**config.mk**
```make
export PLATFORM = asap7
export DESIGN_NAME = bf_weight_loader_flat
export DESIGN_NICKNAME = d
export VERILOG_FILES = /design/src/rtl/bf_pkg.sv /design/src/rtl/bf_spi_if.sv /design/src/rtl/bf_spi_sync.sv /design/src/rtl/bf_weight_loader.sv /design/src/flat_wrapper.sv
export SDC_FILE = /design/constraint.sdc
export NUM_CORES = 1
export LEC_CHECK = 0
export CORE_MARGIN = 1
export CORE_UTILIZATION = 50
export CORNER = TC
export DETAILED_ROUTE_END_ITERATION = 8
export DONT_BUFFER_PORTS = 1
export GPL_TIMING_DRIVEN = 0
export PLACE_DENSITY = 0.68
export SYNTH_ARGS = -nofsm -noshare
export SYNTH_HDL_FRONTEND = slang
export SYNTH_SLANG_ARGS = --single-unit
```
**constraint.sdc**
```tcl
# times in ps, capacitances in fF
create_clock -name clock -period 760 [get_ports clock]
set_input_delay 0 -clock clock [delete_from_list [all_inputs] [get_ports clock]]
set_output_delay 0 -clock clock [all_outputs]
set_load 10 [all_outputs]
```
**src/rtl/bf_pkg.sv**
```systemverilog
// Shared types and constants for the beamformer weight loader.
// Holds the SPI command word layout, opcode/bank enums and the loader FSM states.
package bf_pkg;

    localparam int BF_N_ELEM = 8;
    localparam int BF_W_W    = 5;
    localparam int BF_WORD_W = 16;

    typedef enum logic [1:0] {
        OP_NOP,
        OP_WRITE,
        OP_COMMIT,
        OP_CLEAR
    } bf_wl_op_e;

    typedef enum logic [1:0] {
        SET_COS1,
        SET_SIN1,
        SET_COS2,
        SET_SIN2
    } bf_wl_set_e;

    typedef enum logic [1:0] {
        ST_IDLE,
        ST_SHIFT,
        ST_EXEC
    } bf_wl_state_e;

    typedef struct packed {
        bf_wl_op_e  op;
        bf_wl_set_e bank;
        logic [2:0] elem;
        logic [3:0] rsvd;
        logic [4:0] weight;
    } bf_wl_word_t;

    // Bit offset of an element's weight inside a flattened bank.
    function automatic int bf_lsb(input logic [2:0] elem, input int w_w);
        return int'(elem) * w_w;
    endfunction

endpackage

```
**src/rtl/bf_spi_if.sv**
```systemverilog
// SPI bus bundle between the host (master) and the weight loader (slave).
interface bf_spi_if;

    logic sclk;
    logic ss_n;
    logic mosi;
    logic miso;

    modport master (output sclk, output ss_n, output mosi, input miso);
    modport slave  (input sclk, input ss_n, input mosi, output miso);

endinterface

```
**src/rtl/bf_spi_sync.sv**
```systemverilog
// Brings the asynchronous SPI pins into the system clock domain and
// produces registered one-cycle SCLK edge pulses aligned with the sampled MOSI.
module bf_spi_sync (
    input  logic clock,
    input  logic reset_n,
    input  logic sclk,
    input  logic ss_n,
    input  logic mosi,
    output logic sclk_rise,
    output logic sclk_fall,
    output logic ss_n_s,
    output logic mosi_s
);

    logic [1:0] sclk_ff;
    logic [1:0] ss_ff;
    logic [1:0] mosi_ff;
    logic       sclk_d;

    // Idle levels on reset keep a deselected bus from looking like an edge.
    always_ff @(posedge clock) begin
        if (!reset_n) begin
            sclk_ff   <= 2'b00;
            ss_ff     <= 2'b11;
            mosi_ff   <= 2'b00;
            sclk_d    <= 1'b0;
            sclk_rise <= 1'b0;
            sclk_fall <= 1'b0;
            mosi_s    <= 1'b0;
        end else begin
            sclk_ff   <= {sclk_ff[0], sclk};
            ss_ff     <= {ss_ff[0], ss_n};
            mosi_ff   <= {mosi_ff[0], mosi};
            sclk_d    <= sclk_ff[1];
            sclk_rise <= sclk_ff[1] & ~sclk_d;
            sclk_fall <= ~sclk_ff[1] & sclk_d;
            mosi_s    <= mosi_ff[1];
        end
    end

    assign ss_n_s = ss_ff[1];

endmodule

```
**src/rtl/bf_weight_loader.sv**
```systemverilog
// SPI slave loading beamformer phase weights into a shadow bank, with an atomic COMMIT to outputs.
// Optional readback of the previous word on MISO when BF_WLOAD_MISO_EN is defined.
module bf_weight_loader
    import bf_pkg::*;
#(
    parameter int N_ELEM = BF_N_ELEM,
    parameter int W_W    = BF_W_W,
    parameter int WORD_W = BF_WORD_W
) (
    input  logic                    clock,
    input  logic                    reset_n,
    bf_spi_if.slave                 spi,
    output logic [N_ELEM*W_W-1:0]   w_cos_1,
    output logic [N_ELEM*W_W-1:0]   w_sin_1,
    output logic [N_ELEM*W_W-1:0]   w_cos_2,
    output logic [N_ELEM*W_W-1:0]   w_sin_2,
    output logic                    weights_valid,
    output logic                    frame_err
);

    localparam int CNT_W = $clog2(WORD_W + 1);

    logic sclk_rise;
    logic sclk_fall;
    logic ss_n_s;
    logic mosi_s;

    bf_wl_state_e                    state;
    logic [CNT_W-1:0]                bit_cnt;
    logic [WORD_W-1:0]               shreg;
    logic [3:0][N_ELEM*W_W-1:0]      shadow;
    logic [3:0][N_ELEM*W_W-1:0]      active;
    bf_wl_word_t                     cmd;

    bf_spi_sync u_sync (
        .clock     (clock),
        .reset_n   (reset_n),
        .sclk      (spi.sclk),
        .ss_n      (spi.ss_n),
        .mosi      (spi.mosi),
        .sclk_rise (sclk_rise),
        .sclk_fall (sclk_fall),
        .ss_n_s    (ss_n_s),
        .mosi_s    (mosi_s)
    );

    assign cmd = bf_wl_word_t'(shreg);

    // EXEC lasts exactly one cycle; a COMMIT copies the entire shadow so outputs switch atomically.
    always_ff @(posedge clock) begin
        if (!reset_n) begin
            state         <= ST_IDLE;
            bit_cnt       <= '0;
            shreg         <= '0;
            shadow        <= '0;
            active        <= '0;
            weights_valid <= 1'b0;
            frame_err     <= 1'b0;
        end else begin
            weights_valid <= 1'b0;
            frame_err     <= 1'b0;
            unique case (state)
                ST_IDLE: begin
                    bit_cnt <= '0;
                    if (!ss_n_s) begin
                        state <= ST_SHIFT;
                    end
                end
                ST_SHIFT: begin
                    if (ss_n_s) begin
                        if (bit_cnt != '0) begin
                            frame_err <= 1'b1;
                        end
                        bit_cnt <= '0;
                        state   <= ST_IDLE;
                    end else if (sclk_rise) begin
                        shreg   <= {shreg[WORD_W-2:0], mosi_s};
                        bit_cnt <= bit_cnt + 1'b1;
                        if (bit_cnt == CNT_W'(WORD_W - 1)) begin
                            state <= ST_EXEC;
                        end
                    end
                end
                ST_EXEC: begin
                    bit_cnt <= '0;
                    unique case (cmd.op)
                        OP_WRITE:  shadow[cmd.bank][bf_lsb(cmd.elem, W_W) +: W_W] <= W_W'(cmd.weight);
                        OP_COMMIT: begin
                            active        <= shadow;
                            weights_valid <= 1'b1;
                        end
                        OP_CLEAR:  shadow <= '0;
                        OP_NOP:    ;
                    endcase
                    state <= ss_n_s ? ST_IDLE : ST_SHIFT;
                end
                default: state <= ST_IDLE;
            endcase
        end
    end

    assign w_cos_1 = active[SET_COS1];
    assign w_sin_1 = active[SET_SIN1];
    assign w_cos_2 = active[SET_COS2];
    assign w_sin_2 = active[SET_SIN2];

    logic unused_rsvd;
    assign unused_rsvd = ^cmd.rsvd;

`ifdef BF_WLOAD_MISO_EN
    logic [WORD_W-1:0] tx_reg;
    logic              miso_q;

    // Falls before the first rise of a word (bit_cnt == 0) are ignored so the MSB is held for bit 0.
    always_ff @(posedge clock) begin
        if (!reset_n) begin
            tx_reg <= '0;
            miso_q <= 1'b0;
        end else if (ss_n_s) begin
            miso_q <= 1'b0;
        end else if (state == ST_EXEC) begin
            tx_reg <= shreg;
            miso_q <= shreg[WORD_W-1];
        end else if (state == ST_IDLE) begin
            miso_q <= tx_reg[WORD_W-1];
        end else if (sclk_fall && bit_cnt != '0) begin
            tx_reg <= {tx_reg[WORD_W-2:0], 1'b0};
            miso_q <= tx_reg[WORD_W-2];
        end
    end

    assign spi.miso = miso_q;
`else
    logic unused_fall;
    assign unused_fall = sclk_fall;
    assign spi.miso    = 1'b0;
`endif

endmodule

```
**src/flat_wrapper.sv**
```systemverilog
// flat-port wrapper written by rule: the top's interface ports become plain ports
module bf_weight_loader_flat import bf_pkg::*;
#(
    parameter int N_ELEM = BF_N_ELEM,
    parameter int W_W    = BF_W_W,
    parameter int WORD_W = BF_WORD_W
)
  (clock, reset_n, w_cos_1, w_sin_1, w_cos_2, w_sin_2, weights_valid, frame_err, spi_sclk, spi_ss_n, spi_mosi, spi_miso);
  bf_spi_if spi_i ();
  input  logic clock;
  input  logic reset_n;
  output logic [N_ELEM*W_W-1:0] w_cos_1;
  output logic [N_ELEM*W_W-1:0] w_sin_1;
  output logic [N_ELEM*W_W-1:0] w_cos_2;
  output logic [N_ELEM*W_W-1:0] w_sin_2;
  output logic weights_valid;
  output logic frame_err;
  input wire logic [$bits(spi_i.sclk)-1:0] spi_sclk;
  input wire logic [$bits(spi_i.ss_n)-1:0] spi_ss_n;
  input wire logic [$bits(spi_i.mosi)-1:0] spi_mosi;
  output wire logic [$bits(spi_i.miso)-1:0] spi_miso;
  assign spi_i.sclk = spi_sclk;
  assign spi_i.ss_n = spi_ss_n;
  assign spi_i.mosi = spi_mosi;
  assign spi_miso = spi_i.miso;
  bf_weight_loader #(.N_ELEM(N_ELEM), .W_W(W_W), .WORD_W(WORD_W)) u_core (.clock(clock), .reset_n(reset_n), .spi(spi_i), .w_cos_1(w_cos_1), .w_sin_1(w_sin_1), .w_cos_2(w_cos_2), .w_sin_2(w_sin_2), .weights_valid(weights_valid), .frame_err(frame_err));
endmodule
```
==> results_dict.tcl, run 1 <==
set metrics [dict create \
    fin_setup_tns_ps 0 \
    grt_pass1_vias 15330 \
    h-tree-depth 1 \
    cp.required_ps 837 \
    finalSetupViolations 0 \
    dr_wl_m4_um 634 \
    grt_max_degree 26 \
    via_per_inst 7.842 \
    gp_congestion 0.6125 \
    num_rows 81 \
    cts_sinks 354 \
    worstMarginPinSlew_ps 116.9 \
    fp.dieH_um 23.98 \
    whs_path_depth 7 \
    syn-num-nets 1991 \
    vias 17270 \
    power_uw 994.9 \
    drc 0 \
    cts_tree "done" \
    worstReg2RegEnd "u_core.w_sin_1[22]" \
    coreArea_um2 479.5 \
    ir_drop_uv 3396 \
    syn_to_final_growth_pct 6.112 \
    track_usage 0.1185 \
    root_buffer "BUFx8" \
    status "finished, final reports clean" \
    slew_violations 0 \
    drtAntennaViolNets 0 \
    post_cts_resize_count 0 \
    ys.flop_type "DFFHQNx1" \
    finalHoldViolations 0 \
    clock_latency_ps 92 \
    fin_nets 2032 \
    cts_buffers 20 \
    num_io_pins 168 \
    min_to "u_core.u_sync.sclk_ff[0]" \
    arrival_ps 419 \
    p_per_area_nw_per_um2 3880 \
    avgSynthCellArea_um2 0.1217 \
    wl_per_cell_um 2.659 \
    synth_cell_types 26 \
    netlist_area_um2 241.6 \
    rr_startpoint "u_core.state[0]" \
    gr-total-overflow 0 \
    relSlewSlack 0.6348 \
    design_area_um2 256.4 \
    rrSetupSlack_ps 418 \
    drive_gt1_frac 0.3824 \
    wl_m3_um 2739 \
    io_buffers 0 \
    async_reset_ff_frac 0 \
    postPlaceCellArea_um2 246.3 \
    cts_setup_buffers 0 \
    synth_cells 1986 \
    die_x_um 23.98 \
    drtIter0Drc 492 \
    maxUsedRoutingLayer "M7" \
    fin_crit_ps 342.3 \
    cp-start-kind "flop" \
    synth_seq_cells 354 \
    hold_path_startpoint "spi_sclk" \
    diodes 0 \
    fmax_mhz 2921 \
    cp_max_fo 10 \
    fillCellCount 2496 \
    die_area_um2 575.1 \
    p_leak_nw 273.8 \
    routed_wl_um 5856 \
    r2r_cells 7 \
    skew_ps 8.690 \
    drtPass1Iterations 6 \
    fin_crit_sh 0.4504 \
    clk_path_buf_depth 3 \
    crit_path_end_kind "flop" \
    cts_hold_buf 19 \
    drv_cap 0 \
    ys_seq_area_frac 0.4272 \
    dp_hpwl_um 4313 \
    grt_pass1_wl_um 8741 \
    yosysWarnings 1 \
    rsz0062_at_grt "false" \
    hold_class "in2reg" \
    initial_utilization 0.5039 \
    path_class "reg2reg" \
    clk_pin_slew_ps 16 \
    wl_m2_um 2336 \
]
[area by class of cell]
| class | instances | area [um2] | area share |
|---|---|---|---|
| clock buffers | 32 | 8.398 | 0.03276 |
| inverters | 348 | 15.24 | 0.05943 |
| tie cells | 1 | 0.04374 | 0.0001706 |
| multi-input cells | 1116 | 109.5 | 0.4272 |
| well taps | 162 | 4.724 | 0.01842 |
| clock inverters | 3 | 0.2624 | 0.001024 |
| repair buffers | 19 | 1.385 | 0.005402 |
| flip-flops and latches | 354 | 103.2 | 0.4026 |
| plain buffers | 167 | 13.59 | 0.05300 |
[per-layer routing]
metal / track usage / vias up
M1: - / 6608
M2: 0.2951 / 9337
M3: 0.2332 / 1149
M4: 0.02975 / 166
M5: 0.01966 / 6
M6: 0 / 2
M7: 0.001350 / -
[worst max path at each step]
stage | slack [ps] | endpoint | startpoint
after CTS | 419 | u_core.w_sin_1[22] | u_core.state[0]
after global placement | 423 | u_core.w_sin_1[21] | u_core.state[0]
after detailed placement | 422 | u_core.w_sin_1[20] | u_core.state[0]
final | 418 | u_core.w_sin_1[22] | u_core.state[0]
after floorplan | 481 | u_core.w_cos_1[27] | u_core.state[0]
after global routing | 404 | u_core.w_sin_1[25] | u_core.state[0]
[where the power goes]
group | internal [mW] | switching (mW)
Clock | 0.232 | 0.194
Sequential | 0.552 | 0.000439
Combinational | 0.00469 | 0.0110
[synthesized netlist by cell type, types with 15 or more instances]
master | number | area [um2]
AND2x2 | 199 | 17.41
AND3x1 | 77 | 6.736
AND4x1 | 23 | 2.347
AO21x1 | 146 | 12.77
AO21x2 | 20 | 2.041
BUFx2 | 138 | 10.06
DFFHQNx1 | 354 | 103.2
INVx1 | 347 | 15.18
NAND2x1 | 187 | 16.36
NOR2x1 | 54 | 4.724
OA211x2 | 329 | 38.37
OAI21x1 | 27 | 3.149
OR4x1 | 15 | 1.531
[placed cells by master (no fill, tap or decap), drive strengths merged, types with 2 or more instances in the layout]
cell	n
OA211	329
DFFHQN	354
OR4	15
NOR2	54
AO21	166
OA21	2
INV	351
AND2	199
OR3	10
OR5	10
OAI21	27
NAND2	187
OR2	7
BUF	218
AND4	23
AND5	8
AND3	77
[cell families after synthesis]
family / after synthesis / share of synthesized area
and+or+nand+nor: 591 / 0.2188
AOI/OAI and AO/OA: 525 / 0.2345
buffers and inverters: 515 / 0.1193
DFF: 354 / 0.4272
other: 1 / 0.0001810
[per-stage QoR]
stage,utilization,worst slack (ps),std cells,hold WS [ps]
after global placement,0.5138,423.4,2148,6.129
final,0.5347,417.7,2202,11.29
after global routing,0.5347,403.6,2202,9.794
after detailed placement,0.5138,421.7,2148,6.241
after CTS,0.5347,418.9,2202,6.065
after floorplan,-,480.8,1986,6.046
[worst max-delay path: stages (launching register included)]
cell and delay, ps:
DFFHQNx1 78, INVx1 25, OR4x1 47, BUFx2 30, BUFx2 41, BUFx2 50
NAND2x1 18, OA211x2 28
[sequential cells by signal, indices dropped and copies added, names as in the netlist, 5 cells and up]
name and count:
u_core.bit_cnt 5, u_core.w_cos_1 40, u_core.w_sin_2 40, u_core.shadow 160
u_core.w_cos_2 40, u_core.w_sin_1 40, u_core.cmd 16
(Power assumes the default switching activity.)
==> run 2: changes to the inputs <==
- PLACE_DENSITY: 0.68 -> 0.7
- clock period: 760 -> 280 ps (I/O delays scaled with it)
==> run 2 against run 1 <==
The flow now finishes with violations (negative setup slack). Wire length rose by 1.8%. Sequential share of layout area fell by 1.4 points. Die area did not move. Clock power rose to 2.8 times the previous value. Count of clock-buffer cells in the layout fell by 4. Combinational power rose to 2.7 times the previous value. Global-route usage barely moved. Non-clock buffer count rose by 21. Worst hold slack got worse by 4.5 ps. Critical path type unchanged. Highest routed layer unchanged.
==> results_dict.tcl, run 2 (synthesis results as in run 1) <==
set metrics [dict create \
    grt_pass1_vias 15420 \
    gr-total-overflow 0 \
    clk_path_buf_depth 3 \
    relSlewSlack 0.6065 \
    drtPass1Iterations 5 \
    fp.dieH_um 23.98 \
    crit_path_end_kind "flop" \
    fin_crit_ps 295.1 \
    gp_congestion 0.6167 \
    initial_utilization 0.5039 \
    cp-start-kind "flop" \
    drv_cap 0 \
    multiInputGateArea_um2 110.4 \
    dp_slack_ps -58.57 \
    coreArea_um2 479.5 \
    diodes 0 \
    p_leak_nw 302.4 \
    critPathSlowestCell "DFFHQNx1" \
    drc 0 \
    grt_pass1_wl_um 8708 \
    fin_nets 2053 \
    dp_hpwl_um 4303 \
    violations "negative setup slack" \
    vias 17630 \
    syn_to_final_growth_pct 9.920 \
    num_io_pins 168 \
    fin_setup_tns_ps -786.0 \
    fillCellCount 2503 \
    postPlaceCellArea_um2 246.3 \
    finalHoldViolations 0 \
    mostFrequentLayoutCells "DFFHQNx1, INVx1, OA211x2, AND2x2, NAND2x1" \
    cts_sinks 354 \
    die_x_um 23.98 \
    largest_reg_flops 160 \
    clk_pin_slew_ps 18 \
    drtIter0Drc 544 \
    ir_drop_uv 10060 \
    wl_m3_um 2797 \
    status "finished, violations left" \
    track_usage 0.1186 \
    h-tree-depth 1 \
    crit_chain "OR2x6, OR3x2, BUFx12f, BUFx12f, OA211x2, AO21x2" \
    clock_latency_ps 92 \
    rsz0062_at_grt "true" \
    dr_wl_m4_um 657 \
    cts_buffers 20 \
    arrival_ps 377 \
    cp_max_fo 8 \
    design_area_um2 265.6 \
    root_buffer "BUFx8" \
    cts_tree "done" \
    drive_gt1_frac 0.3995 \
    fmax_mhz 3388 \
    cpMostUsedCell "BUFx12f" \
    hold_class "in2reg" \
    fin_crit_sh 1.054 \
    worstMarginPinSlew_ps 125.9 \
    num_rows 81 \
    slew_violations 0 \
    grt_max_degree 27 \
    critPathMaxStageDelay_ps 70 \
    register_area_um2 103.3 \
    finalSetupViolations 142 \
    p_per_area_nw_per_um2 10240 \
    final_common_cell "DFFHQNx1" \
    via_per_inst 7.933 \
    top_register "u_core.shadow" \
    wl_per_cell_um 2.683 \
    die_area_um2 575.1 \
    routed_wl_um 5962 \
    drtAntennaViolNets 0 \
    wl_m2_um 2358 \
    skew_ps 10.39 \
    cp.required_ps 361 \
    fin_ws_ps -15.13 \
    io_buffers 0 \
    path_class "reg2reg" \
]
## run 2: per-stage QoR
stage / power, mW / hold WS [ps] / utilization / std cells
3_5_place_dp: 1.591 / 6.238 / 0.5138 / 2148
4_1_cts: 2.731 / 3.432 / 0.5463 / 2211
5_1_grt: 2.766 / 3.992 / 0.5539 / 2222
2_1_floorplan: 1.582 / 6.046 / - / 1986
3_3_place_gp: 1.591 / 6.187 / 0.5138 / 2148
6_report: 2.721 / 6.805 / 0.5539 / 2222
## run 2: worst max-delay path, delay by kind of cell, from the launching register on
family                 cells  cell delay, ps
AND/OR/NAND/NOR            2              84
flip-flops                 1              70
AO/OA/AOI/OAI              2              62
buffers and inverters      2              54
## run 2: cell type report
| cell class | count | share of cell area |
|---|---|---|
| Tap cell | 162 | 0.01779 |
| Buffer | 165 | 0.06879 |
| Multi-Input combinational cell | 1116 | 0.4155 |
| Tie cell | 1 | 0.0001647 |
| Clock inverter | 6 | 0.003074 |
| Inverter | 348 | 0.05759 |
| Clock buffer | 28 | 0.03124 |
| Timing Repair Buffer | 42 | 0.01702 |
| Sequential cell | 354 | 0.3888 |
## run 2: what timing repair did
item	4_1_cts	5_1_grt
setup buffers	8	8
endpoints found under the setup margin	334	309
hold buffers	18	0
cloned	4	5
pin swaps	17	34
gates resized for setup	115	49
hold endpoints to repair	3	0
## run 2: per-layer routing
layer	global-route usage	share of wire
M5	0.02070	0.023
M4	0.02988	0.11
M6	0.0001061	0
M2	0.2919	0.40
M7	0.001735	0.0012
M3	0.2354	0.47
## run 2: final timing paths
check,from,endpoint,slack [ps],depth (start not counted)
max,u_core.cmd[14],u_core.shadow[34],-15,6
min,reset_n,u_core.shadow[23],7,4
max reg2reg,u_core.cmd[14],u_core.shadow[34],-15,6
min reg2reg,u_core.u_sync.ss_ff[0],u_core.u_sync.ss_ff[1],47,1
## run 2: power by group
group,internal (mW),total [mW],switching (mW),leakage [nW]
clock network,0.645,1.18,0.534,13.8
registers,1.50,1.50,0.000967,77.6
logic,0.0127,0.0434,0.0305,211
total,2.16,2.72,0.565,302
==> run 3: changes to the inputs <==
==> constraint.sdc (replaced) <==
# times in ps, capacitances in fF
create_clock -name clock -period 280 [get_ports clock]
set_input_delay 14 -clock clock [delete_from_list [all_inputs] [get_ports clock]]
set_output_delay 14 -clock clock [all_outputs]
set_load 10 [all_outputs]
==> run 3 against run 2 <==
The run still ends with negative setup slack unresolved. Count of clock-buffer cells in the layout is the same. Power is essentially flat. Clock skew grew 0.56 ps. Combinational power shrank 2%. Die area is the same. Non-clock buffer count shrank 3. Clock power is essentially flat. Largest power group unchanged. Utilization is essentially flat. Worst hold slack lost 0.67 ps. Global-route usage is essentially flat. Wire length is essentially flat. Via count shrank 0.37%.
==> results_dict.tcl, run 3 (synthesis results as in run 1) <==
set metrics [dict create \
    status "finished, violations left" \
    violations "negative setup slack" \
    dp_slack_ps -58.57 \
    cts_sinks 354 \
    die_area_um2 575.1 \
    p_sw_frac 0.2081 \
    multiInputGateArea_um2 110.4 \
    cp_max_fo 8 \
    path_class "reg2reg" \
    h-tree-depth 1 \
    top_register "u_core.shadow" \
    worstMarginPinSlew_ps 126.4 \
    drtIter0Drc 558 \
    io_buffers 0 \
    gp_congestion 0.6167 \
    cts_buffers 20 \
    final_common_cell "DFFHQNx1" \
    clk_path_buf_depth 3 \
    fp.dieH_um 23.98 \
    slew_violations 0 \
    ir_drop_uv 10060 \
    grt_max_degree 27 \
    grt_pass1_vias 15390 \
    track_usage 0.1186 \
    dp_hpwl_um 4303 \
    p_int_mw 2.155 \
    maxUsedRoutingLayer "M7" \
    num_rows 81 \
    routed_wl_um 5961 \
    crit_path_end_kind "flop" \
    initial_utilization 0.5039 \
    cp-start-kind "flop" \
    power_frac_seq 0.551 \
    coreArea_um2 479.5 \
    drtPass1Iterations 4 \
    p_per_area_nw_per_um2 10260 \
    p_comb_frac 0.016 \
    root_buffer "BUFx8" \
    gr-total-overflow 0 \
    mostFrequentLayoutCells "DFFHQNx1, INVx1, OA211x2, AND2x2, NAND2x1" \
    arrival_ps 376 \
    worst_hold_slack_ps 6.137 \
    fin_ws_ps -14.20 \
    syn_to_final_growth_pct 9.830 \
    vias 17560 \
    rsz0062_at_grt "true" \
    via_per_inst 7.914 \
    finalSetupViolations 150 \
    switching_power_uw 566.6 \
    register_area_um2 103.3 \
    finalHoldViolations 0 \
    grt_pass1_wl_um 8705 \
    largest_reg_flops 160 \
    dr_wl_m4_um 681 \
    p_leak_nw 302.1 \
    power_mw 2.722 \
    hold_class "in2reg" \
    num_io_pins 168 \
    wl_m2_um 2338 \
    cp.required_ps 362 \
    wl_m3_um 2795 \
    wl_per_cell_um 2.686 \
    fin_crit_sh 1.051 \
    diodes 0 \
    power_frac_clock 0.434 \
    skew_ps 10.94 \
    fillCellCount 2496 \
    design_area_um2 265.4 \
    postPlaceCellArea_um2 246.3 \
    cts_tree "done" \
    die_x_um 23.98 \
    fin_nets 2050 \
    drive_gt1_frac 0.3986 \
    fmax_mhz 3399 \
    drv_cap 0 \
    fin_crit_ps 294.2 \
    relSlewSlack 0.6051 \
    drc 0 \
    clk_pin_slew_ps 16 \
    drtAntennaViolNets 0 \
    clock_latency_ps 94 \
]
==> run 3: cell types whose count changed in the layout (fill, tap and decap cells not counted) <==
cell,change
BUFx2,-3
==> run 3: final cells by class <==
type | count | area share
multi-input cells | 1116 | 0.4159
flip-flops and latches | 354 | 0.3892
plain buffers | 165 | 0.06884
inverters | 348 | 0.05763
clock buffers | 28 | 0.03126
well taps | 162 | 0.01780
repair buffers | 39 | 0.01621
clock inverters | 6 | 0.003077
tie cells | 1 | 0.0001648
==> run 3: final timing paths <==
| check | slack (ps) | cells after the start | from | to |
|---|---|---|---|---|
| worst max-delay path | -14 | 6 | u_core.cmd[14] | u_core.shadow[34] |
| worst min-delay path | 6 | 6 | spi_sclk | u_core.u_sync.sclk_ff[0] |
| worst max register to register | -14 | 6 | u_core.cmd[14] | u_core.shadow[34] |
| worst min register to register | 47 | 1 | u_core.u_sync.ss_ff[0] | u_core.u_sync.ss_ff[1] |
==> run 3: power by group through the flow <==
stage,Clock (mW),Sequential [mW],Combinational [mW]
2_1_floorplan,0,1.55,0.0292
3_3_place_gp,0,1.55,0.0381
3_5_place_dp,0,1.55,0.0383
4_1_cts,1.19,1.50,0.0422
5_1_grt,1.22,1.50,0.0445
6_report,1.18,1.50,0.0425
==> run 3: layer usage <==
metal	global-route usage	vias up
M4	0.02981	178
M2	0.2919	9508
M5	0.02070	8
M7	0.001735	-
M6	0.0001061	4
M3	0.2353	1221
M1	-	6643
==> run 3: critical path, stage by stage, from the launching register on <==
cell and delay, ps:
DFFHQNx1 70, OR2x6 35, OR3x2 49, BUFx12f 27, BUFx12f 27, OA211x2 36, AO21x2 26
==> run 3: stage by stage <==
| step | utilization | std cells | TNS (ps) |
|---|---|---|---|
| floorplan | - | 1986 | 0 |
| global placement | 0.5138 | 2148 | -10338 |
| detailed placement | 0.5138 | 2148 | -10842 |
| CTS | 0.5458 | 2208 | -224.6 |
| global route | 0.5535 | 2219 | -1679 |
| finish | 0.5535 | 2219 | -749.5 |
==> run 3: what timing repair did <==
| item | in CTS | in global routing |
|---|---|---|
| hold buffers | 15 | 0 |
| gates resized for setup | 115 | 49 |
| endpoints found under the setup margin | 334 | 309 |
| setup buffers | 8 | 8 |
| pin swaps | 17 | 34 |
| hold endpoints to repair | 3 | 0 |
| cloned | 4 | 5 |
